This design was run with a modified .lib file in place of the original IHP SG13G2 PDK's. Gate delays, capacitances and power were changed (see the excerpt below), so these are not the results of the original IHP SG13G2. The PDK's .lef, .gds and wire RC files are unchanged.

## src/rtl/rng_pkg.sv

```systemverilog
// rng_pkg: types shared between the range generator and its inverse extractor.
//   cfg_t   - packed range configuration {incr, cnt, base} at default widths
//   ext_t   - extractor result {err, cfg}
//   state_t - extractor FSM states
package rng_pkg;
    localparam int DEF_W_INCR  = 16;
    localparam int DEF_W_CNT   = 16;
    localparam int DEF_W_START = 16;

    typedef struct packed {
        logic [DEF_W_INCR-1:0]  incr;
        logic [DEF_W_CNT-1:0]   cnt;
        logic [DEF_W_START-1:0] base;
    } cfg_t;

    typedef struct packed {
        logic err;
        cfg_t cfg;
    } ext_t;

    typedef enum logic [1:0] {FIRST, ACC, OUT} state_t;
endpackage

```

## src/rtl/rng_extract_if.sv

```systemverilog
// rng_extract_if: valid/ready stream bundle.
//   data  - payload, W bits
//   valid - producer has data
//   ready - consumer can take data
//   master drives data/valid, slave drives ready.
interface rng_extract_if #(parameter int W = 17) ();
    logic [W-1:0] data;
    logic         valid;
    logic         ready;
    modport master(output data, output valid, input ready);
    modport slave(input data, input valid, output ready);
endinterface

```

## src/rtl/rng_extract.sv

```systemverilog
// rng_extract: recovers {err, incr, cnt, base} from an eot-terminated stream.
//   clk  - clock
//   rst  - synchronous active-high reset, aborts any partial stream
//   din  - slave stream, data = {eot, value[W_DATA-1:0]}
//   dout - master stream, data = {err, incr, cnt, base}
module rng_extract
    import rng_pkg::*;
#(
    parameter int W_DATA  = 16,
    parameter int W_INCR  = 16,
    parameter int W_CNT   = 16,
    parameter int W_START = 16,
    parameter bit SIGNED  = 1'b0
) (
    input logic           clk,
    input logic           rst,
    rng_extract_if.slave  din,
    rng_extract_if.master dout
);
    localparam int WX = W_DATA + 1;

    if ($bits(din.data) != W_DATA + 1 || $bits(dout.data) != 1 + W_INCR + W_CNT + W_START) begin : g_width_chk
        $fatal(1, "rng_extract: interface widths do not match parameters");
    end

    state_t               state_q, state_d;
    logic [W_START-1:0]   base_q, base_d;
    logic [W_INCR-1:0]    incr_q, incr_d;
    logic [W_CNT-1:0]     cnt_q, cnt_d;
    logic [W_DATA-1:0]    prev_q, prev_d;
    logic                 err_q, err_d;
    logic                 have_q, have_d;

    logic [W_DATA-1:0]    val;
    logic                 eot, xfer;
    logic [WX-1:0]        val_x, prev_x, diff;
    logic [W_START-1:0]   base_new;
    logic [W_INCR-1:0]    incr_new;

    assign val       = din.data[W_DATA-1:0];
    assign eot       = din.data[W_DATA];
    assign din.ready = state_q != OUT;
    assign xfer      = din.valid & din.ready;
    assign dout.valid = state_q == OUT;
    assign dout.data  = {err_q, incr_q, cnt_q, base_q};

    // One extra bit keeps the difference exact before it is folded to W_INCR.
    assign val_x    = SIGNED ? {val[W_DATA-1], val} : {1'b0, val};
    assign prev_x   = SIGNED ? {prev_q[W_DATA-1], prev_q} : {1'b0, prev_q};
    assign diff     = val_x - prev_x;
    assign incr_new = W_INCR'(signed'(diff));
    assign base_new = SIGNED ? W_START'(signed'(val)) : W_START'(val);

    always_comb begin
        state_d = state_q;
        base_d  = base_q;
        incr_d  = incr_q;
        cnt_d   = cnt_q;
        prev_d  = prev_q;
        err_d   = err_q;
        have_d  = have_q;
        if (state_q == FIRST && xfer) begin
            base_d  = base_new;
            prev_d  = val;
            cnt_d   = W_CNT'(1);
            incr_d  = '0;
            err_d   = 1'b0;
            have_d  = 1'b0;
            state_d = eot ? OUT : ACC;
        end else if (state_q == ACC && xfer) begin
            if (!have_q) begin
                incr_d = incr_new;
                have_d = 1'b1;
            end else if (incr_new != incr_q) begin
                err_d = 1'b1;
            end
            // A saturated count can no longer describe the stream.
            if (&cnt_q) begin
                err_d = 1'b1;
            end else begin
                cnt_d = cnt_q + W_CNT'(1);
            end
            prev_d  = val;
            state_d = eot ? OUT : ACC;
        end else if (state_q == OUT && dout.ready) begin
            state_d = FIRST;
        end
    end

    always_ff @(posedge clk) begin
        if (rst) begin
            state_q <= FIRST;
            base_q  <= '0;
            incr_q  <= '0;
            cnt_q   <= '0;
            prev_q  <= '0;
            err_q   <= 1'b0;
            have_q  <= 1'b0;
        end else begin
            state_q <= state_d;
            base_q  <= base_d;
            incr_q  <= incr_d;
            cnt_q   <= cnt_d;
            prev_q  <= prev_d;
            err_q   <= err_d;
            have_q  <= have_d;
        end
    end
endmodule

```

## src/flat_wrapper.sv

```systemverilog
// flat-port wrapper written by rule: the top's interface ports become plain ports
module rng_extract_flat import rng_pkg::*;
#(
    parameter int W_DATA  = 16,
    parameter int W_INCR  = 16,
    parameter int W_CNT   = 16,
    parameter int W_START = 16,
    parameter bit SIGNED  = 1'b0
)
  (clk, rst, din_data, din_valid, din_ready, dout_data, dout_valid, dout_ready);
  rng_extract_if #(.W(17)) din_i ();
  rng_extract_if #(.W(49)) dout_i ();
  input logic clk;
  input logic rst;
  input wire logic [$bits(din_i.data)-1:0] din_data;
  input wire logic [$bits(din_i.valid)-1:0] din_valid;
  output wire logic [$bits(din_i.ready)-1:0] din_ready;
  output wire logic [$bits(dout_i.data)-1:0] dout_data;
  output wire logic [$bits(dout_i.valid)-1:0] dout_valid;
  input wire logic [$bits(dout_i.ready)-1:0] dout_ready;
  assign din_i.data = din_data;
  assign din_i.valid = din_valid;
  assign din_ready = din_i.ready;
  assign dout_data = dout_i.data;
  assign dout_valid = dout_i.valid;
  assign dout_i.ready = dout_ready;
  rng_extract #(.W_DATA(W_DATA), .W_INCR(W_INCR), .W_CNT(W_CNT), .W_START(W_START), .SIGNED(SIGNED)) u_core (.clk(clk), .rst(rst), .din(din_i), .dout(dout_i));
endmodule
```

## config.mk

```make
export PLATFORM = ihp-sg13g2
export DESIGN_NAME = rng_extract_flat
export DESIGN_NICKNAME = d
export VERILOG_FILES = /design/src/rtl/rng_pkg.sv /design/src/rtl/rng_extract_if.sv /design/src/rtl/rng_extract.sv /design/src/flat_wrapper.sv
export SDC_FILE = /design/constraint.sdc
export NUM_CORES = 1
export LEC_CHECK = 0
export ABC_CLOCK_PERIOD_IN_PS = 1200
export BUFFER_PORTS_ARGS = -buffer_cell sg13g2_buf_2
export CAP_MARGIN = 20
export CORE_MARGIN = 20
export CORE_UTILIZATION = 29
export DETAILED_ROUTE_END_ITERATION = 12
export LIB_FILES = /design/modified/sg13g2_stdcell_typ_1p20V_25C.lib
export PLACE_DENSITY = 0.57
export SLEW_MARGIN = 20
export SYNTH_ARGS = -nofsm -noshare
export SYNTH_HDL_FRONTEND = slang
export SYNTH_SLANG_ARGS = --single-unit
```

## constraint.sdc

```tcl
create_clock -name clk -period 1.2 [get_ports clk]
set_input_delay 0.12 -clock clk [delete_from_list [all_inputs] [get_ports clk]]
set_output_delay 0.12 -clock clk [all_outputs]
set_load 0.1 [all_outputs]
```

## ihp-sg13g2_excerpts/config.mk

```make
# Excerpt of ihp-sg13g2/config.mk
# The design's config.mk overrides what is set with ?=.
export DONT_USE_CELLS += \
sg13g2_lgcp_1 \
sg13g2_sighold \
sg13g2_slgcp_1 \
sg13g2_dfrbp_2
export IO_PLACER_V ?= Metal2
export IO_PLACER_H ?= Metal3
export MIN_ROUTING_LAYER    ?= Metal2
export MAX_ROUTING_LAYER    ?= Metal5
```

## ihp-sg13g2_excerpts/tech.lef

```lef
# Excerpt of ihp-sg13g2/lef/sg13g2_tech.lef
LAYER Metal1
  TYPE ROUTING ;
  DIRECTION HORIZONTAL ;
  PITCH 0.42 ;
  WIDTH 0.16 ;
END Metal1
LAYER Metal2
  TYPE ROUTING ;
  DIRECTION VERTICAL ;
  PITCH 0.48 ;
  WIDTH 0.20 ;
END Metal2
LAYER Metal3
  TYPE ROUTING ;
  DIRECTION HORIZONTAL ;
  PITCH 0.42 ;
  WIDTH 0.20 ;
END Metal3
LAYER Metal4
  TYPE ROUTING ;
  DIRECTION VERTICAL ;
  PITCH 0.48 ;
  WIDTH 0.20 ;
END Metal4
LAYER Metal5
  TYPE ROUTING ;
  DIRECTION HORIZONTAL ;
  PITCH 0.42 ;
  WIDTH 0.20 ;
END Metal5
# Excerpt of ihp-sg13g2/lef/sg13g2_stdcell.lef
SITE CoreSite
  CLASS CORE ;
  SIZE 0.48 BY 3.78 ;
END CoreSite
```

## ihp-sg13g2_excerpts/setRC.tcl

```tcl
# Excerpt of ihp-sg13g2/setRC.tcl
# Resistance in kohm and capacitance in pF, per um of wire. Final timing uses extracted values instead.
set_layer_rc -layer Metal2 -resistance 2.53519E-03 -capacitance 1.69121E-04
set_layer_rc -layer Metal3 -resistance 1.54329E-03 -capacitance 1.82832E-04
set_layer_rc -layer Metal4 -resistance 6.31424E-04 -capacitance 1.66454E-04
set_layer_rc -layer Metal5 -resistance 6.84051E-04 -capacitance 8.57431E-05
set_wire_rc -signal -resistance 2.07259E-03 -capacitance 1.73072E-04
set_wire_rc -clock -resistance 2.48603E-03 -capacitance 1.44812E-04
```

## ihp-sg13g2_excerpts/modified/cells.lib

```liberty
/* Modified .lib (not the original IHP SG13G2 values) */
/* An excerpt, not the whole library; the values are the modified ones that the flow read. It holds,
   for a selection of cell families, the type with the most instances after synthesis of run 1. Some
   cells of the worst setup path after layout of run 1 are included. Delay tables are given for some
   arcs of that path, cut to the rows and columns near its slews and loads. Of an arc's conditions,
   only those that set its delay on the path are kept. Further tables are examples, with their first
   few index points only. Everything else is left out. */
/* /design/modified/sg13g2_stdcell_typ_1p20V_25C.lib (modified) */
library (sg13g2_stdcell_typ_1p20V_25C) {
  delay_model : table_lookup;
  capacitive_load_unit (1,pf);
  leakage_power_unit : "1pW";
  time_unit : "1ns";
  voltage_unit : "1V";
  input_threshold_pct_fall : 50;
  input_threshold_pct_rise : 50;
  nom_voltage : 1.2;
  output_threshold_pct_fall : 50;
  output_threshold_pct_rise : 50;
  slew_lower_threshold_pct_fall : 20;
  slew_lower_threshold_pct_rise : 20;
  slew_upper_threshold_pct_fall : 80;
  slew_upper_threshold_pct_rise : 80;
  power_lut_template (POWER_7x7ds1) {
    variable_1 : input_transition_time;
    variable_2 : total_output_net_capacitance;
  }
  lu_table_template (TIMING_DELAY_7x7ds1) {
    variable_1 : input_net_transition;
    variable_2 : total_output_net_capacitance;
  }
  power_lut_template (passive_POWER_7x1ds1) {
    variable_1 : input_transition_time;
  }
  cell (sg13g2_a21oi_1) {
    area : 9.072;
    cell_leakage_power : 80.1339;
    pin (Y) {
      direction : "output";
      function : "!((A1*A2)+B1)";
      internal_power () {
        related_pin : "B1";
        rise_power (POWER_7x7ds1) {
          index_1 ("0.0186, 0.0966");
          index_2 ("0.001, 0.0234, 0.039");
          values ( \
            "0.00123468, 0.00148102, 0.0014583", \
            "0.00120195, 0.00134401, 0.00137045" \
          );
        }
      }
    }
    pin (A1) {
      direction : "input";
      capacitance : 0.00256183;
    }
    pin (A2) {
      direction : "input";
      capacitance : 0.00259207;
    }
    pin (B1) {
      direction : "input";
      capacitance : 0.00244655;
    }
  }
  cell (sg13g2_a21oi_2) {
    area : 14.5152;
    pin (Y) {
      direction : "output";
      function : "!((A1*A2)+B1)";
      timing () {
        related_pin : "B1";
        timing_sense : negative_unate;
        timing_type : combinational;
        when : "(A1 * !A2)";
        cell_rise (TIMING_DELAY_7x7ds1) {
          index_1 ("0.0186, 0.0966, 0.174");
          index_2 ("0.001, 0.0468");
          values ( \
            "0.0309534, 0.136442", \
            "0.0508618, 0.163574", \
            "0.0625001, 0.189678" \
          );
        }
      }
    }
    pin (A1) {
      direction : "input";
      capacitance : 0.00494108;
    }
    pin (A2) {
      direction : "input";
      capacitance : 0.00516824;
    }
    pin (B1) {
      direction : "input";
      capacitance : 0.00479409;
    }
  }
  cell (sg13g2_and2_1) {
    area : 9.072;
    cell_leakage_power : 67.4289;
    pin (X) {
      direction : "output";
      function : "(A*B)";
    }
    pin (A) {
      direction : "input";
      capacitance : 0.00223745;
    }
    pin (B) {
      direction : "input";
      capacitance : 0.00223179;
    }
  }
  cell (sg13g2_and4_1) {
    area : 14.5152;
    pin (X) {
      direction : "output";
      function : "(A*B*C*D)";
      timing () {
        related_pin : "B";
        timing_sense : positive_unate;
        timing_type : combinational;
        cell_rise (TIMING_DELAY_7x7ds1) {
          index_1 ("0.0186, 0.0966");
          index_2 ("0.001, 0.0234");
          values ( \
            "0.116101, 0.191825", \
            "0.142912, 0.218896" \
          );
        }
      }
    }
    pin (A) {
      direction : "input";
      capacitance : 0.0020854;
    }
    pin (B) {
      direction : "input";
      capacitance : 0.0021963;
    }
    pin (C) {
      direction : "input";
      capacitance : 0.00219225;
    }
    pin (D) {
      direction : "input";
      capacitance : 0.00219925;
    }
  }
  cell (sg13g2_buf_1) {
    area : 7.2576;
    cell_leakage_power : 57.3648;
    pin (X) {
      direction : "output";
      function : "A";
      timing () {
        related_pin : "A";
        timing_sense : positive_unate;
        timing_type : combinational;
        cell_rise (TIMING_DELAY_7x7ds1) {
          index_1 ("0.0186, 0.0966, 0.174");
          index_2 ("0.001, 0.0234, 0.039");
          values ( \
            "0.0303175, 0.0703421, 0.0969235", \
            "0.0506143, 0.0910291, 0.117654", \
            "0.0633107, 0.104175, 0.130749" \
          );
        }
      }
    }
    pin (A) {
      direction : "input";
      capacitance : 0.00235393;
    }
  }
  cell (sg13g2_dfrbpq_1) {
    area : 48.9888;
    cell_leakage_power : 245.048;
    pin (Q) {
      direction : "output";
      function : "IQ";
    }
    pin (CLK) {
      direction : "input";
      capacitance : 0.00229883;
      internal_power () {
        rise_power (passive_POWER_7x1ds1) {
          index_1 ("0.0186, 0.0966");
          values ( \
            "0.00563387, 0.00543685" \
          );
        }
      }
    }
    pin (D) {
      direction : "input";
      capacitance : 0.00117828;
    }
    pin (RESET_B) {
      direction : "input";
      capacitance : 0.00422193;
    }
    ff (IQ,IQN) {
      clear : "RESET_B'";
      clocked_on : "CLK";
      next_state : "D";
    }
  }
  cell (sg13g2_dfrbpq_2) {
    area : 50.8032;
    pin (Q) {
      direction : "output";
      function : "IQ";
      timing () {
        related_pin : "CLK";
        timing_sense : non_unate;
        timing_type : rising_edge;
        cell_rise (TIMING_DELAY_7x7ds1) {
          index_1 ("0.0186, 0.0966");
          index_2 ("0.001, 0.0468, 0.078");
          values ( \
            "0.117235, 0.167471, 0.197963", \
            "0.14352, 0.193749, 0.224218" \
          );
        }
      }
    }
    pin (CLK) {
      direction : "input";
      capacitance : 0.00230662;
    }
    pin (D) {
      direction : "input";
      capacitance : 0.00118132;
    }
    pin (RESET_B) {
      direction : "input";
      capacitance : 0.0042585;
    }
    ff (IQ,IQN) {
      clear : "RESET_B'";
      clocked_on : "CLK";
      next_state : "D";
    }
  }
  cell (sg13g2_inv_1) {
    area : 5.4432;
    cell_leakage_power : 27.7214;
    pin (Y) {
      direction : "output";
      function : "!(A)";
      timing () {
        related_pin : "A";
        timing_sense : negative_unate;
        timing_type : combinational;
        cell_rise (TIMING_DELAY_7x7ds1) {
          index_1 ("0.0186, 0.0966");
          index_2 ("0.001, 0.0234, 0.039");
          values ( \
            "0.0152179, 0.0628237, 0.0948214", \
            "0.0294767, 0.0942605, 0.127533" \
          );
        }
      }
    }
    pin (A) {
      direction : "input";
      capacitance : 0.00298215;
    }
  }
  cell (sg13g2_mux2_1) {
    area : 18.144;
    cell_leakage_power : 199.535;
    pin (X) {
      direction : "output";
      function : "(!S*A0)+(S*A1)";
      timing () {
        related_pin : "A0";
        timing_sense : positive_unate;
        timing_type : combinational;
        cell_rise (TIMING_DELAY_7x7ds1) {
          index_1 ("0.0186, 0.0966");
          index_2 ("0.001, 0.0234");
          values ( \
            "0.0637652, 0.120764", \
            "0.0924288, 0.149696" \
          );
        }
      }
    }
    pin (A0) {
      direction : "input";
      capacitance : 0.00294738;
    }
    pin (A1) {
      direction : "input";
      capacitance : 0.00305769;
    }
    pin (S) {
      direction : "input";
      capacitance : 0.00535333;
    }
  }
  cell (sg13g2_nand2_1) {
    area : 7.2576;
    cell_leakage_power : 39.8103;
    pin (Y) {
      direction : "output";
      function : "!(A*B)";
      timing () {
        related_pin : "A";
        timing_sense : negative_unate;
        timing_type : combinational;
        cell_rise (TIMING_DELAY_7x7ds1) {
          index_1 ("0.0186, 0.0966, 0.174");
          index_2 ("0.001, 0.0234");
          values ( \
            "0.0174929, 0.0668824", \
            "0.0336533, 0.099725", \
            "0.0417181, 0.125747" \
          );
        }
      }
      internal_power () {
        related_pin : "B";
        rise_power (POWER_7x7ds1) {
          index_1 ("0.0186, 0.0966");
          index_2 ("0.001, 0.0234");
          values ( \
            "0.00126598, 0.00136173", \
            "0.00116697, 0.00127338" \
          );
        }
      }
    }
    pin (A) {
      direction : "input";
      capacitance : 0.00297251;
    }
    pin (B) {
      direction : "input";
      capacitance : 0.00306746;
    }
  }
  cell (sg13g2_nor2_1) {
    area : 7.2576;
    cell_leakage_power : 48.9249;
    pin (Y) {
      direction : "output";
      function : "!(A+B)";
    }
    pin (A) {
      direction : "input";
      capacitance : 0.00343597;
    }
    pin (B) {
      direction : "input";
      capacitance : 0.00329854;
    }
  }
  cell (sg13g2_nor2b_2) {
    area : 12.7008;
    pin (Y) {
      direction : "output";
      function : "!(A+!B_N)";
      timing () {
        related_pin : "B_N";
        timing_sense : positive_unate;
        timing_type : combinational;
        cell_rise (TIMING_DELAY_7x7ds1) {
          index_1 ("0.0186, 0.0966");
          index_2 ("0.001, 0.0468");
          values ( \
            "0.058918, 0.160487", \
            "0.087438, 0.189095" \
          );
        }
      }
    }
    pin (A) {
      direction : "input";
      capacitance : 0.00640896;
    }
    pin (B_N) {
      direction : "input";
      capacitance : 0.00302893;
    }
  }
  cell (sg13g2_o21ai_1) {
    area : 9.072;
    cell_leakage_power : 59.5208;
    pin (Y) {
      direction : "output";
      function : "!((A1+A2)*B1)";
      timing () {
        related_pin : "A2";
        timing_sense : negative_unate;
        timing_type : combinational;
        cell_fall (TIMING_DELAY_7x7ds1) {
          index_1 ("0.0186, 0.0966");
          index_2 ("0.001, 0.0234");
          values ( \
            "0.0232002, 0.0788671", \
            "0.0369137, 0.0995572" \
          );
        }
      }
    }
    pin (A1) {
      direction : "input";
      capacitance : 0.00273096;
    }
    pin (A2) {
      direction : "input";
      capacitance : 0.00270589;
    }
    pin (B1) {
      direction : "input";
      capacitance : 0.0025998;
    }
  }
  cell (sg13g2_or2_1) {
    area : 9.072;
    cell_leakage_power : 66.6391;
    pin (X) {
      direction : "output";
      function : "(A+B)";
      timing () {
        related_pin : "A";
        timing_sense : positive_unate;
        timing_type : combinational;
        cell_rise (TIMING_DELAY_7x7ds1) {
          index_1 ("0.0186, 0.0966, 0.174");
          index_2 ("0.001, 0.0234, 0.039");
          values ( \
            "0.0496027, 0.10766, 0.145881", \
            "0.0823068, 0.140825, 0.179092", \
            "0.103397, 0.16268, 0.200912" \
          );
        }
      }
    }
    pin (A) {
      direction : "input";
      capacitance : 0.001975;
    }
    pin (B) {
      direction : "input";
      capacitance : 0.0018377;
    }
  }
  cell (sg13g2_tiehi) {
    area : 7.2576;
    cell_leakage_power : 36.5816;
    pin (L_HI) {
      direction : "output";
      function : "1";
    }
  }
  cell (sg13g2_xnor2_1) {
    area : 14.5152;
    cell_leakage_power : 75.9591;
    pin (Y) {
      direction : "output";
      function : "!(A^B)";
      timing () {
        related_pin : "B";
        timing_sense : positive_unate;
        timing_type : combinational;
        when : "A";
        cell_rise (TIMING_DELAY_7x7ds1) {
          index_1 ("0.0186, 0.0966");
          index_2 ("0.001, 0.0234, 0.039");
          values ( \
            "0.0503732, 0.099823, 0.131501", \
            "0.0742449, 0.12481, 0.156782" \
          );
        }
      }
    }
    pin (A) {
      direction : "input";
      capacitance : 0.00573423;
    }
    pin (B) {
      direction : "input";
      capacitance : 0.00519008;
    }
  }
}
```

The following results are with the modified .lib, not the original.
Use of the excerpt's cells after synthesis of run 1 --
Instances and area:
- nand2_1 | number 105, total area 762.0 um^2
- dfrbpq_1 | number 68, total area 3331.2 um^2
- a21oi_1 | number 63, total area 571.5 um^2
- nor2_1 | number 40, total area 290.3 um^2
- xnor2_1 | number 39, total area 566.1 um^2
- buf_1 | number 29, total area 210.5 um^2
- o21ai_1 | number 16, total area 145.2 um^2
- inv_1 | number 14, total area 76.2 um^2
- and2_1 | number 6, total area 54.4 um^2
- mux2_1 | number 3, total area 54.4 um^2
- or2_1 | number 3, total area 27.2 um^2
- a21oi_2 | number 1, total area 14.5 um^2
- and4_1 | number 1, total area 14.5 um^2
- nor2b_2 | number 1, total area 12.7 um^2
- tiehi | number 1, total area 7.3 um^2
- other types (17) | number 113, total area 1228.2 um^2
- total | number 503, total area 7366.4 um^2

Worst setup path after layout of run 1, arc by arc --
Extracted parasitics: loads include the wires, and delays are computed at the effective capacitance, not at the whole load.
Start of the path: path type register to register, launch clock arrival 0.1678 ns
Arc by arc:
- dfrbpq_2 | arc CLK->Q, edge in and out rise->rise, wire delay to the input 0.0000 ns, slew at the input 0.0144 ns, load capacitance 0.0087 pF, arc delay 0.1243 ns
- buf_1 | arc A->X, edge in and out rise->rise, wire delay to the input 0.0001 ns, slew at the input 0.0228 ns, load capacitance 0.0114 pF, arc delay 0.0499 ns
- nor2b_2 | arc B_N->Y, edge in and out rise->rise, wire delay to the input 0.0001 ns, slew at the input 0.0333 ns, load capacitance 0.0086 pF, arc delay 0.0812 ns
- a221oi_1 | arc C1->Y, edge in and out rise->fall, wire delay to the input 0.0001 ns, slew at the input 0.0395 ns, load capacitance 0.0082 pF, arc delay 0.0388 ns
- buf_2 | arc A->X, edge in and out fall->fall, wire delay to the input 0.0001 ns, slew at the input 0.0709 ns, load capacitance 0.0113 pF, arc delay 0.0606 ns
- buf_1 | arc A->X, edge in and out fall->fall, wire delay to the input 0.0001 ns, slew at the input 0.0190 ns, load capacitance 0.0067 pF, arc delay 0.0407 ns
- nor3_2 | arc C->Y, edge in and out fall->rise, wire delay to the input 0.0000 ns, slew at the input 0.0182 ns, load capacitance 0.0105 pF, arc delay 0.0670 ns
- o21ai_1 | arc A2->Y, edge in and out rise->fall, wire delay to the input 0.0001 ns, slew at the input 0.0755 ns, load capacitance 0.0154 pF, arc delay 0.0722 ns
- buf_1 | arc A->X, edge in and out fall->fall, wire delay to the input 0.0002 ns, slew at the input 0.0619 ns, load capacitance 0.0073 pF, arc delay 0.0529 ns
- nor4_2 | arc D->Y, edge in and out fall->rise, wire delay to the input 0.0001 ns, slew at the input 0.0200 ns, load capacitance 0.0079 pF, arc delay 0.0785 ns
- nor4_2 | arc D->Y, edge in and out rise->fall, wire delay to the input 0.0001 ns, slew at the input 0.0954 ns, load capacitance 0.0037 pF, arc delay 0.0385 ns
- buf_2 | arc A->X, edge in and out fall->fall, wire delay to the input 0.0000 ns, slew at the input 0.0289 ns, load capacitance 0.0135 pF, arc delay 0.0503 ns
- a21oi_2 | arc B1->Y, edge in and out fall->rise, wire delay to the input 0.0003 ns, slew at the input 0.0201 ns, load capacitance 0.0126 pF, arc delay 0.0579 ns
- nor2_2 | arc B->Y, edge in and out rise->fall, wire delay to the input 0.0002 ns, slew at the input 0.0599 ns, load capacitance 0.0105 pF, arc delay 0.0346 ns
- buf_1 | arc A->X, edge in and out fall->fall, wire delay to the input 0.0001 ns, slew at the input 0.0374 ns, load capacitance 0.0036 pF, arc delay 0.0410 ns
- o21ai_1 | arc B1->Y, edge in and out fall->rise, wire delay to the input 0.0000 ns, slew at the input 0.0134 ns, load capacitance 0.0036 pF, arc delay 0.0198 ns
- and4_1 | arc B->X, edge in and out rise->rise, wire delay to the input 0.0000 ns, slew at the input 0.0433 ns, load capacitance 0.0070 pF, arc delay 0.1450 ns
- xnor2_1 | arc B->Y, edge in and out rise->rise, wire delay to the input 0.0001 ns, slew at the input 0.0477 ns, load capacitance 0.0035 pF, arc delay 0.0648 ns
- buf_2 | arc A->X, edge in and out rise->rise, wire delay to the input 0.0000 ns, slew at the input 0.0500 ns, load capacitance 0.0149 pF, arc delay 0.0563 ns
- xnor2_1 | arc A->Y, edge in and out rise->fall, wire delay to the input 0.0004 ns, slew at the input 0.0254 ns, load capacitance 0.0046 pF, arc delay 0.0491 ns
- a221oi_1 | arc B2->Y, edge in and out fall->rise, wire delay to the input 0.0000 ns, slew at the input 0.0352 ns, load capacitance 0.0033 pF, arc delay 0.1034 ns
At the end point: arrival time 1.4966 ns, data required time 1.2747 ns, path slack -0.2219 ns

The following results are with the modified .lib, not the original.
==> results.txt, run 1 <==
Largest net degree at the start of global routing -> 17
H-Tree Level Count -> 4
Failing checks -> max-fanout violations, negative setup slack
Crit-path max FO -> 3
Ratio of cells with drive above 1 in the final layout -> 18.3%
Number of port buffers -> 71
Outcome -> complete, but fails checks
Crit path required time -> 1.27 ns
Skew-Pair Late Insertion Delay -> 0.17 ns
Final Hold Fails -> 0
Cells after Synth -> 503
DP Wirelength -> 13.6 mm
Final core utilization -> 41.6%
Count of final setup violators -> 7
DR pass1 iterations -> 4
Max Used Layer -> Metal4
# Max-Cap Violations -> 0
Die height -> 199 µm
Yosys warnings -> 1
Ant. Diodes -> 0
F_max -> 0.703 GHz
Total gr overflow -> 0
Relative slew slack -> 90.3%
GPL Wtd Cong -> 0.498
Area fraction of the dominant cell type after synthesis -> 45.2%
Clock network fraction of total power -> 49.0%
GRT Overall Usage -> 5.84%
Mean Syn Cell Area -> 14.6 µm²
Internal power -> 3520 µW
Die width -> 199 µm
Die Footprint -> 39800 µm²
Lkg Pwr -> 0.578 µW
Num CTS Buffers -> 17
Sink Count -> 68
Power Density -> 486 nW/µm²
RSZ-0062 raised after global routing -> true
Multiplexer area fraction after synthesis -> 0.739%
Core Box Area -> 24600 µm²
CTS tree -> done
WL/cell -> 21.8 µm
WL Metal2 -> 9.98 mm
Clock skew -> 0.00644 ns
First-pass GRT wire length -> 26.2 mm
Final antenna-violating net count -> 0
TNS Setup -> -0.964 ns
Metal3 wire len -> 6.62 mm
Clock root buffer -> buf_8
Vias -> 3919
Sw frac -> 29.3%
Max-fanout violation count -> 1
Simple-gate share of the synthesized area -> 27.2%
Tap Cells -> 0
Critical Path AT -> 1.50 ns
CP endpoint kind -> register
Final Net Count -> 785
Via density -> 5.06
Final setup margin -> -0.222 ns
Minimum clock period -> 1.42 ns
Starting Density -> 29.9%
# DRC -> 0
Post-Syn Area -> 7370 µm²
Antenna violations before repair -> 0
Synth Flop Type -> dfrbpq_1
HP Class -> in2reg
Comb power frac -> 17.5%
Post-synthesis xor/xnor area fraction -> 11.2%
Startpoint Class -> register
Fin. max-slew vios -> 0
Critical setup path kind -> reg2reg
WL Metal4 -> 282 µm
Switching Power -> 1460 µW
Area leader, netlist -> dfrbpq_1
Number of cell rows -> 41
Synth cell types -> 32
Register bit total from synthesis -> 68
Initial DRC count -> 114
Post-synthesis compound-gate area fraction -> 11.5%
Routed WL -> 16.9 mm
Ports -> 72
Fraction of the cycle the final worst path needs -> 118%
Seq pwr share -> 33.5%
Synth area leaders -> dfrbpq_1 (45%), nand2_1 (10%), a21oi_1 (7.8%)
Worst Max-Slew Pin Slew -> 0.243 ns
CTS max path bufs -> 2
Seq/Total Area, Yosys -> 45.2%
Clk pin slew, worst setup/hold paths -> 0.01 ns
Area growth, synth to finish -> 39.1%
Peak VDD IR -> 29.1 mV
Largest family of logic cells by synthesized area -> simple AND/OR/NAND/NOR gates
Vias in the first global route -> 4082
==> cell usage after synthesis (2+ instances only) <==
master    number
mux2_1         3
nand3_1       14
a221oi_1       4
xnor2_1       39
a22oi_1        3
a21oi_1       63
and2_1         6
buf_1         29
dfrbpq_1      68
nand2b_2       2
inv_1         14
and3_1         3
or2_1          3
nor2b_1       14
a21o_1         2
nand2b_1      23
nand2_1      105
o21ai_1       16
nor3_1        12
nand4_1        8
nor2_1        40
nor4_1         5
xor2_1        18
==> cells by family after synthesis <==
| group | after synthesis |
|---|---|
| simple gates | 241 |
| xor+xnor | 57 |
| buf+inv | 44 |
| other cells | 1 |
| flops | 68 |
| compound gates | 89 |
| mux | 3 |
==> routing by layer <==
metal,GRT usage (%),vias up
Metal1,-,2176
Metal2,15.4,1693
Metal3,8.75,50
Metal4,0,0
Metal5,0,-
==> flip-flops by register name, summed over array words and instances (netlist names) <==
register	flops
u_core.base_q	16
u_core.cnt_q	16
u_core.err_q	1
u_core.have_q	1
u_core.incr_q	16
u_core.prev_q	16
u_core.state_q	2
==> cell type report <==
cell class / instances / area, µm²
clock buffer: 29 / 836
fill: 1589 / 14400
multi-input combinational: 390 / 3840
inverter: 14 / 76.2
sequential: 68 / 3360
timing repair buffer: 205 / 1640
tie: 68 / 494
==> power by group through the flow <==
stage               clock network (µW)  logic [µW]  registers (µW)
floorplan                            0         401            1840
global placement                     0         829            1670
detailed placement                   0         839            1680
CTS                               2500         858            1670
global route                      2590         966            1680
finish                            2440         874            1670
==> layout by cell type, fill, tap and decap left out, drive strengths merged <==
cell type  synthesis  layout
a21o               2       2
a21oi             64      64
a221oi             4       4
a22oi              3       3
and2               6       6
and3               3       3
and4               1       1
buf               30     234
dfrbpq            68      68
inv               14      14
mux2               3       3
nand2            105     105
nand2b            25      25
nand3             14      14
nand4              8       8
nor2              41      41
nor2b             15      15
nor3              13      13
nor4               6       6
o21ai             16      16
or2                3       3
or3                1       1
tiehi              1      68
xnor2             39      39
xor2              18      18
==> critical path: stages (launching register included) <==
cell	delay (ns)
dfrbpq_2	0.12
buf_1	0.05
nor2b_2	0.08
a221oi_1	0.04
buf_2	0.06
buf_1	0.04
nor3_2	0.07
o21ai_1	0.07
buf_1	0.05
nor4_2	0.08
nor4_2	0.04
buf_2	0.05
a21oi_2	0.06
nor2_2	0.03
buf_1	0.04
o21ai_1	0.02
and4_1	0.14
xnor2_1	0.06
buf_2	0.06
xnor2_1	0.05
a221oi_1	0.10
==> repair_timing <==
action | in CTS | in global routing
hold buffers | 0 | 0
pin swaps | 12 | 17
setup endpoints to repair | 8 | 13
setup buffers | 14 | 9
endpoints found under the hold margin | 0 | 0
resized for setup | 2 | 15
==> final timing paths <==
check             cells after the start              start  slack [ns]                end
setup / recovery                     20   u_core.prev_q[1]       -0.22       u_core.err_q
setup reg to reg                     20   u_core.prev_q[1]       -0.22       u_core.err_q
hold reg to reg                       2  u_core.base_q[15]        0.20  u_core.base_q[15]
hold / removal                        2                rst        0.06   u_core.prev_q[0]
==> per-stage QoR <==
step / power (µW) / instance area (µm²) / setup slack [ns] / hold slack [ns] / std cells
after floorplan: 2240 / 7930 / -0.116 / 0.192 / 570
after global placement: 2500 / 9160 / -0.191 / 0.197 / 722
after detailed placement: 2510 / 9160 / -0.252 / 0.202 / 722
after CTS: 5020 / 10100 / -0.234 / 0.0495 / 765
after global routing: 5230 / 10200 / -0.316 / 0.0581 / 774
final: 4980 / 10200 / -0.222 / 0.0588 / 774
(Power assumes the default switching activity.)
==> run 2, diff against run 1 <==
--- a/config.mk
+++ b/config.mk
@@ -5,6 +5,7 @@
 export SDC_FILE = /design/constraint.sdc
 export NUM_CORES = 1
 export LEC_CHECK = 0
+export ABC_AREA = 1
 export ABC_CLOCK_PERIOD_IN_PS = 1200
 export BUFFER_PORTS_ARGS = -buffer_cell sg13g2_buf_2
 export CAP_MARGIN = 20
The following results are with the modified .lib, not the original.
==> run 2 against run 1 <==
  * The flow still finishes with violations (max-fanout violations, negative setup slack)
  * Clock-buffer cell count did not move
  * Area after synthesis shrank 4.5%
  * Largest cell class is now flip-flops and latches
  * Wire length shrank 3.1%
  * Critical endpoint unchanged
  * Flip-flop and latch count is the same
  * Core utilization increased by 1.2 points
  * Worst setup slack gained 0.025 ns
  * Global-route usage fell by 0.10 points
  * Clock power about the same
  * Clock skew rose by 0.00062 ns
==> results.txt, run 2 <==
Largest family of logic cells by synthesized area -> compound AO/OA/AOI/OAI gates
# DRC -> 0
Initial DRC count -> 144
Die width -> 196 µm
Buf+Inv Stages, Crit Path -> 2
CTS tree -> done
Min-Delay Endpoint -> u_core.cnt_q[0]
Crit path from -> u_core.prev_q[1]
Num CTS Buffers -> 17
Final antenna-violating net count -> 0
Max-fanout violation count -> 1
Most common cell after layout, fill and taps aside -> buf_1
Vias in the first global route -> 3938
CP max stage cell -> dfrbpq_1
Failing checks -> max-fanout violations, negative setup slack
Power Density -> 501 nW/µm²
Skew-Pair Late Insertion Delay -> 0.17 ns
Critical R2R Launch -> u_core.prev_q[1]
CP Cell Sequence -> inv_2 > nor2_2 > o21ai_1 > a21oi_2 > o21ai_1 > o21ai_1 > nor2b_2 > o21ai_1 > buf_2 > a21oi_2 > o21ai_1 > nand2_2 > a21oi_2 > o21ai_1 > nand2_2 > nor2_2 > o21ai_1 > nand2_1 > o21ai_1 > nand2_2 > nand2_2 > a21oi_2
Relative slew slack -> 90.8%
Lkg Pwr -> 0.547 µW
Crit-path max FO -> 3
Multiplexer area fraction after synthesis -> 0%
Starting Density -> 29.9%
Fin. max-slew vios -> 0
Ports -> 72
Count leader, synth -> inv_1
Commonest cells after routing, fill and taps aside -> buf_1 (124), inv_1 (84), buf_2 (82), o21ai_1 (71), tiehi (68)
Final Hold Fails -> 0
Post-synthesis xor/xnor area fraction -> 2.89%
Count of final setup violators -> 10
WL/cell -> 20.6 µm
DP Wirelength -> 12.7 mm
Die height -> 196 µm
Fraction of the cycle the final worst path needs -> 116%
Clk pin slew, worst setup/hold paths -> 0.01 ns
Ratio of cells with drive above 1 in the final layout -> 21.9%
Via density -> 5.01
Clock skew -> 0.00706 ns
H-Tree Level Count -> 4
Area fraction of the dominant cell type after synthesis -> 47.4%
Fin cells -> 793
Ant. Diodes -> 0
Outcome -> complete, but fails checks
CP Depth -> 22
Final Cell Area -> 10100 µm²
Post-synthesis compound-gate area fraction -> 20.8%
Vias -> 3974
Area leader, netlist -> dfrbpq_1
CP endpoint kind -> register
Final setup margin -> -0.196 ns
Reg-to-reg setup timing slack -> -0.20 ns
Yosys warnings -> 1
Peak VDD IR -> 12.1 mV
Synth cell types -> 25
HP Class -> in2reg
Number of cell rows -> 40
F_max -> 0.716 GHz
GRT Overall Usage -> 5.74%
Final Net Count -> 804
Clock root buffer -> buf_8
Critical Path AT -> 1.49 ns
Total gr overflow -> 0
Placed cells -> 740
Post-placement cell area -> 8810 µm²
Cell family with most CP delay -> compound AO/OA/AOI/OAI gates
Hold Startpoint -> rst
Number of port buffers -> 71
Worst Hold Depth -> 2
Largest net degree at the start of global routing -> 17
Cells after Synth -> 517
Area growth, synth to finish -> 43.1%
Worst Reg2Reg Path Length in Cells -> 22
Most instantiated cells after synthesis -> inv_1 (89), nor2_1 (71), o21ai_1 (71), a21oi_1 (70), dfrbpq_1 (68)
Register bit total from synthesis -> 68
Antenna violations before repair -> 0
Core Box Area -> 23500 µm²
Startpoint Class -> register
CTS max path bufs -> 2
GPL Wtd Cong -> 0.519
Sink Count -> 68
Synth Flop Type -> dfrbpq_1
Die Footprint -> 38300 µm²
Post-Syn Area -> 7030 µm²
DR pass1 iterations -> 4
Highest cell delay on the worst timing path -> 0.12 ns
Worst reg2reg endpoint -> u_core.err_q
Routed WL -> 16.4 mm
Crit path required time -> 1.29 ns
Seq/Total Area, Yosys -> 47.4%
Minimum clock period -> 1.40 ns
Simple-gate share of the synthesized area -> 19.7%
Synth area leaders -> dfrbpq_1 (47%), o21ai_1 (9.2%), a21oi_1 (9.0%)
# Max-Cap Violations -> 0
First-pass GRT wire length -> 25.4 mm
Mean Syn Cell Area -> 13.6 µm²
Critical setup path kind -> reg2reg
Most repeated library cell on the critical path -> o21ai_1
Tap Cells -> 0
Worst Max-Slew Pin Slew -> 0.230 ns
RSZ-0062 raised after global routing -> true
## run 2: cell count changes after synthesis, sizes merged, moves of 6 or more
cell    previous run  this run
inv               14        91
nand2            105        48
o21ai             16        71
nor2              41        73
xnor2             39        10
nand2b            25         3
xor2              18         4
buf               30        17
a21oi             64        74
a21o               2        10
nand4              8         0
nor3              13        20
and2               6         0
## run 2: cell type report
class | instances | area, µm²
tie cells | 68 | 494
clock buffers | 29 | 836
repair buffers | 197 | 1630
flip-flops and latches | 68 | 3340
inverters | 91 | 515
multi-input cells | 340 | 3250
fillers | 1494 | 13500
## run 2: logic make-up after synthesis
logic type / Yosys count
other: 1
AO/OA/AOI/OAI: 155
XOR/XNOR: 14
buffers and inverters: 108
AND/OR/NAND/NOR: 171
flip-flops: 68
## run 2: what timing repair did
| item | in CTS | in global routing |
|---|---|---|
| resized for setup | 12 | 47 |
| setup endpoints to repair | 15 | 21 |
| pin swaps | 11 | 24 |
| hold endpoints to repair | 0 | 0 |
| hold buffers | 0 | 0 |
| setup buffers | 15 | 22 |
## run 2: metrics by stage
| stage | util, % | TNS, ns | power (µW) | hold slack [ns] | setup slack [ns] |
|---|---|---|---|---|---|
| global route | 42.8 | -2.39 | 5290 | 0.0493 | -0.316 |
| CTS | 41.8 | -0.156 | 5050 | 0.0297 | -0.139 |
| finish | 42.8 | -0.398 | 5040 | 0.0592 | -0.196 |
| detailed placement | 37.5 | -0.660 | 2550 | 0.192 | -0.198 |
| floorplan | - | -0.442 | 2270 | 0.185 | -0.111 |
| global placement | 37.5 | -0.254 | 2530 | 0.189 | -0.164 |
## run 2: worst register-to-register path: cells and delay by family, from the launching register on
family          cells  stage delay (ns)
compound gates     12             0.78
simple gates        8             0.31
flops               1             0.12
buf+inv             2             0.09
## run 2: worst max path at each step
stage                             to  slack, ns
global placement        u_core.err_q      -0.16
floorplan           u_core.cnt_q[10]      -0.11
finish                  u_core.err_q      -0.20
detailed placement      u_core.err_q      -0.20
global route            u_core.err_q      -0.32
CTS                     u_core.err_q      -0.14
## run 2: power breakdown
group | internal (µW) | switching [µW]
Clock | 1630 | 811
Sequential | 1640 | 42.0
Combinational | 239 | 676
Total | 3510 | 1530
## run 2: metal layers
| layer | vias to the layer above | wire length (µm) | track usage (%) |
|---|---|---|---|
| Metal1 | 2193 | - | - |
| Metal2 | 1729 | 9710 | 15.5 |
| Metal3 | 52 | 6420 | 8.27 |
| Metal4 | 0 | 240 | 0 |
| Metal5 | - | 0 | 0 |
==> run 3, diff against run 2 <==
--- a/config.mk
+++ b/config.mk
@@ -13,7 +13,6 @@
 export CORE_UTILIZATION = 29
 export DETAILED_ROUTE_END_ITERATION = 12
 export LIB_FILES = /design/modified/sg13g2_stdcell_typ_1p20V_25C.lib
-export PLACE_DENSITY = 0.57
 export SLEW_MARGIN = 20
 export SYNTH_ARGS = -nofsm -noshare
 export SYNTH_HDL_FRONTEND = slang
The following results are with the modified .lib, not the original.
==> run 3 against run 2 <==
  * The flow still finishes with violations (max-fanout violations, negative setup slack)
  * Combinational power shrank 2.4%
  * Flip-flop and latch count is the same
  * Global-route usage is essentially flat
  * First-iteration DRC count grew 28%
  * Sequential share of layout area shrank 0.32 points
  * Non-clock buffer count grew 10
==> results.txt, run 3 (synthesized netlist as in run 2, its figures left out) <==
Outcome -> complete, but fails checks
Failing checks -> max-fanout violations, negative setup slack
Final antenna-violating net count -> 0
Clock skew -> 0.0111 ns
WL Metal2 -> 9.20 mm
Largest net degree at the start of global routing -> 17
Clock network fraction of total power -> 49.1%
Peak VDD IR -> 10.8 mV
Min-Delay Endpoint -> u_core.base_q[15]
Most common cell after layout, fill and taps aside -> buf_1
Final Total Pwr -> 5060 µW
CTS tree -> done
Highest cell delay on the worst timing path -> 0.12 ns
Antenna violations before repair -> 0
Via density -> 5.02
Reg-to-reg setup timing slack -> -0.14 ns
Comb power frac -> 17.7%
Relative slew slack -> 89.2%
Total gr overflow -> 0
Switching Power -> 1540 µW
Sw frac -> 30.4%
# DRC -> 0
TNS Setup -> -0.658 ns
CP Cell Sequence -> inv_2 > nor2_2 > o21ai_1 > a21oi_2 > o21ai_1 > o21ai_1 > buf_2 > o21ai_1 > a21oi_1 > o21ai_1 > nand2_1 > nor2_2 > o21ai_1 > a21oi_1 > nand2_1 > nor2_1 > nand2_1 > nor2_1 > o21ai_1 > o21ai_1 > nand2_2 > nand2_2 > a21oi_2
Vias in the first global route -> 3960
Vias -> 4044
Worst reg2reg endpoint -> u_core.err_q
Final hold slack -> 0.0729 ns
Power Density -> 497 nW/µm²
Ant. Diodes -> 0
Starting Density -> 29.9%
Hold-fix buffers, CTS -> 0
Fraction of the cycle the final worst path needs -> 112%
Final Net Count -> 814
Lkg Pwr -> 0.544 µW
Worst Reg2Reg Path Length in Cells -> 23
H-Tree Level Count -> 4
Ratio of cells with drive above 1 in the final layout -> 21.3%
CP max stage cell -> dfrbpq_1
Startpoint Class -> register
WL/cell -> 20.3 µm
RSZ-0062 raised after global routing -> true
Seq pwr share -> 33.3%
Count of final setup violators -> 14
Sink Count -> 68
Metal3 wire len -> 6.93 mm
Most repeated library cell on the critical path -> o21ai_1
Final core utilization -> 43.2%
Clk pin slew, worst setup/hold paths -> 0.02 ns
Clock root buffer -> buf_8
HP Class -> in2reg
Tap Cells -> 0
Critical R2R Launch -> u_core.prev_q[1]
Number of port buffers -> 71
Critical Path AT -> 1.44 ns
Ports -> 72
Num CTS Buffers -> 17
GPL Wtd Cong -> 0.516
Max-fanout violation count -> 1
WL Metal4 -> 207 µm
Fin. max-slew vios -> 0
CTS max path bufs -> 2
Skew-Pair Late Insertion Delay -> 0.18 ns
Die width -> 196 µm
Die Footprint -> 38300 µm²
DR pass1 iterations -> 4
First-pass GRT wire length -> 25.1 mm
Internal power -> 3520 µW
Area growth, synth to finish -> 44.5%
Routed WL -> 16.3 mm
Fin cells -> 806
F_max -> 0.745 GHz
Hold Startpoint -> din_data[15]
CP endpoint kind -> register
Initial DRC count -> 184
Number of cell rows -> 40
Crit-path max FO -> 4
Final setup margin -> -0.142 ns
DP Wirelength -> 12.0 mm
Final Hold Fails -> 0
Crit path required time -> 1.30 ns
Critical setup path kind -> reg2reg
GRT Overall Usage -> 5.71%
Minimum clock period -> 1.34 ns
Worst Max-Slew Pin Slew -> 0.270 ns
Worst Hold Depth -> 3
Commonest cells after routing, fill and taps aside -> buf_1 (142), inv_1 (83), buf_2 (77), o21ai_1 (71), tiehi (68)
Placed cells -> 729
# Max-Cap Violations -> 0
Core Box Area -> 23500 µm²
Die height -> 196 µm
run 3: cell count changes in the layout (fill, tap and decap cells not counted), moves of 2 or more:
cell / before / now
a21oi_1: 60 / 64
nor3_2: 5 / 8
buf_1: 124 / 142
nor3_1: 15 / 12
nor2_2: 16 / 18
buf_2: 82 / 77
nor2_1: 57 / 55
a21oi_2: 14 / 10
run 3: routing by layer:
layer	up-vias	share of wire, %	GRT usage (%)
Metal1	2218	-	-
Metal4	0	1.3	0.0575
Metal5	-	0	0
Metal3	45	42	8.81
Metal2	1781	56	14.6
run 3: stage by stage:
step	setup WS, ns	cell area [µm²]
final	-0.142	10200
after detailed placement	-0.162	8720
after floorplan	-0.111	7540
after global placement	-0.144	8720
after global routing	-0.271	10200
after CTS	-0.152	9960
run 3: timing repair:
item	CTS	global route
pin swaps	31	20
setup endpoints to repair	12	21
gates resized for setup	24	32
endpoints found under the hold margin	0	0
setup buffers	36	17
run 3: power groups by stage:
stage               Sequential [µW]  Combinational (µW)  Clock (µW)
finish                         1680                 893        2480
CTS                            1680                 870        2530
detailed placement             1690                 846           0
global placement               1690                 836           0
global route                   1690                 993        2630
floorplan                      1890                 378           0
run 3: how the worst max path moves through the flow:
stage,depth (start not counted),end,startpoint,slack [ns]
finish,23,u_core.err_q,u_core.prev_q[1],-0.14
global route,23,u_core.err_q,u_core.prev_q[0],-0.27
detailed placement,23,u_core.err_q,din_data[1],-0.16
global placement,23,u_core.err_q,din_data[1],-0.14
floorplan,20,u_core.cnt_q[10],u_core.cnt_q[0],-0.11
CTS,23,u_core.err_q,u_core.prev_q[0],-0.15
run 3: layout make-up:
type                       count  area (µm²)
multi-input combinational    340        3260
fill                        1474       13400
timing repair buffer         207        1690
clock buffer                  32         858
sequential                    68        3340
inverter                      91         517
tie                           68         494
run 3: worst max-delay path: cells and delay by family (launching register included):
family | cells | cell delay [ns]
AOI/OAI and AO/OA | 12 | 0.72
and+or+nand+nor | 9 | 0.35
buffers and inverters | 2 | 0.09
DFF | 1 | 0.12
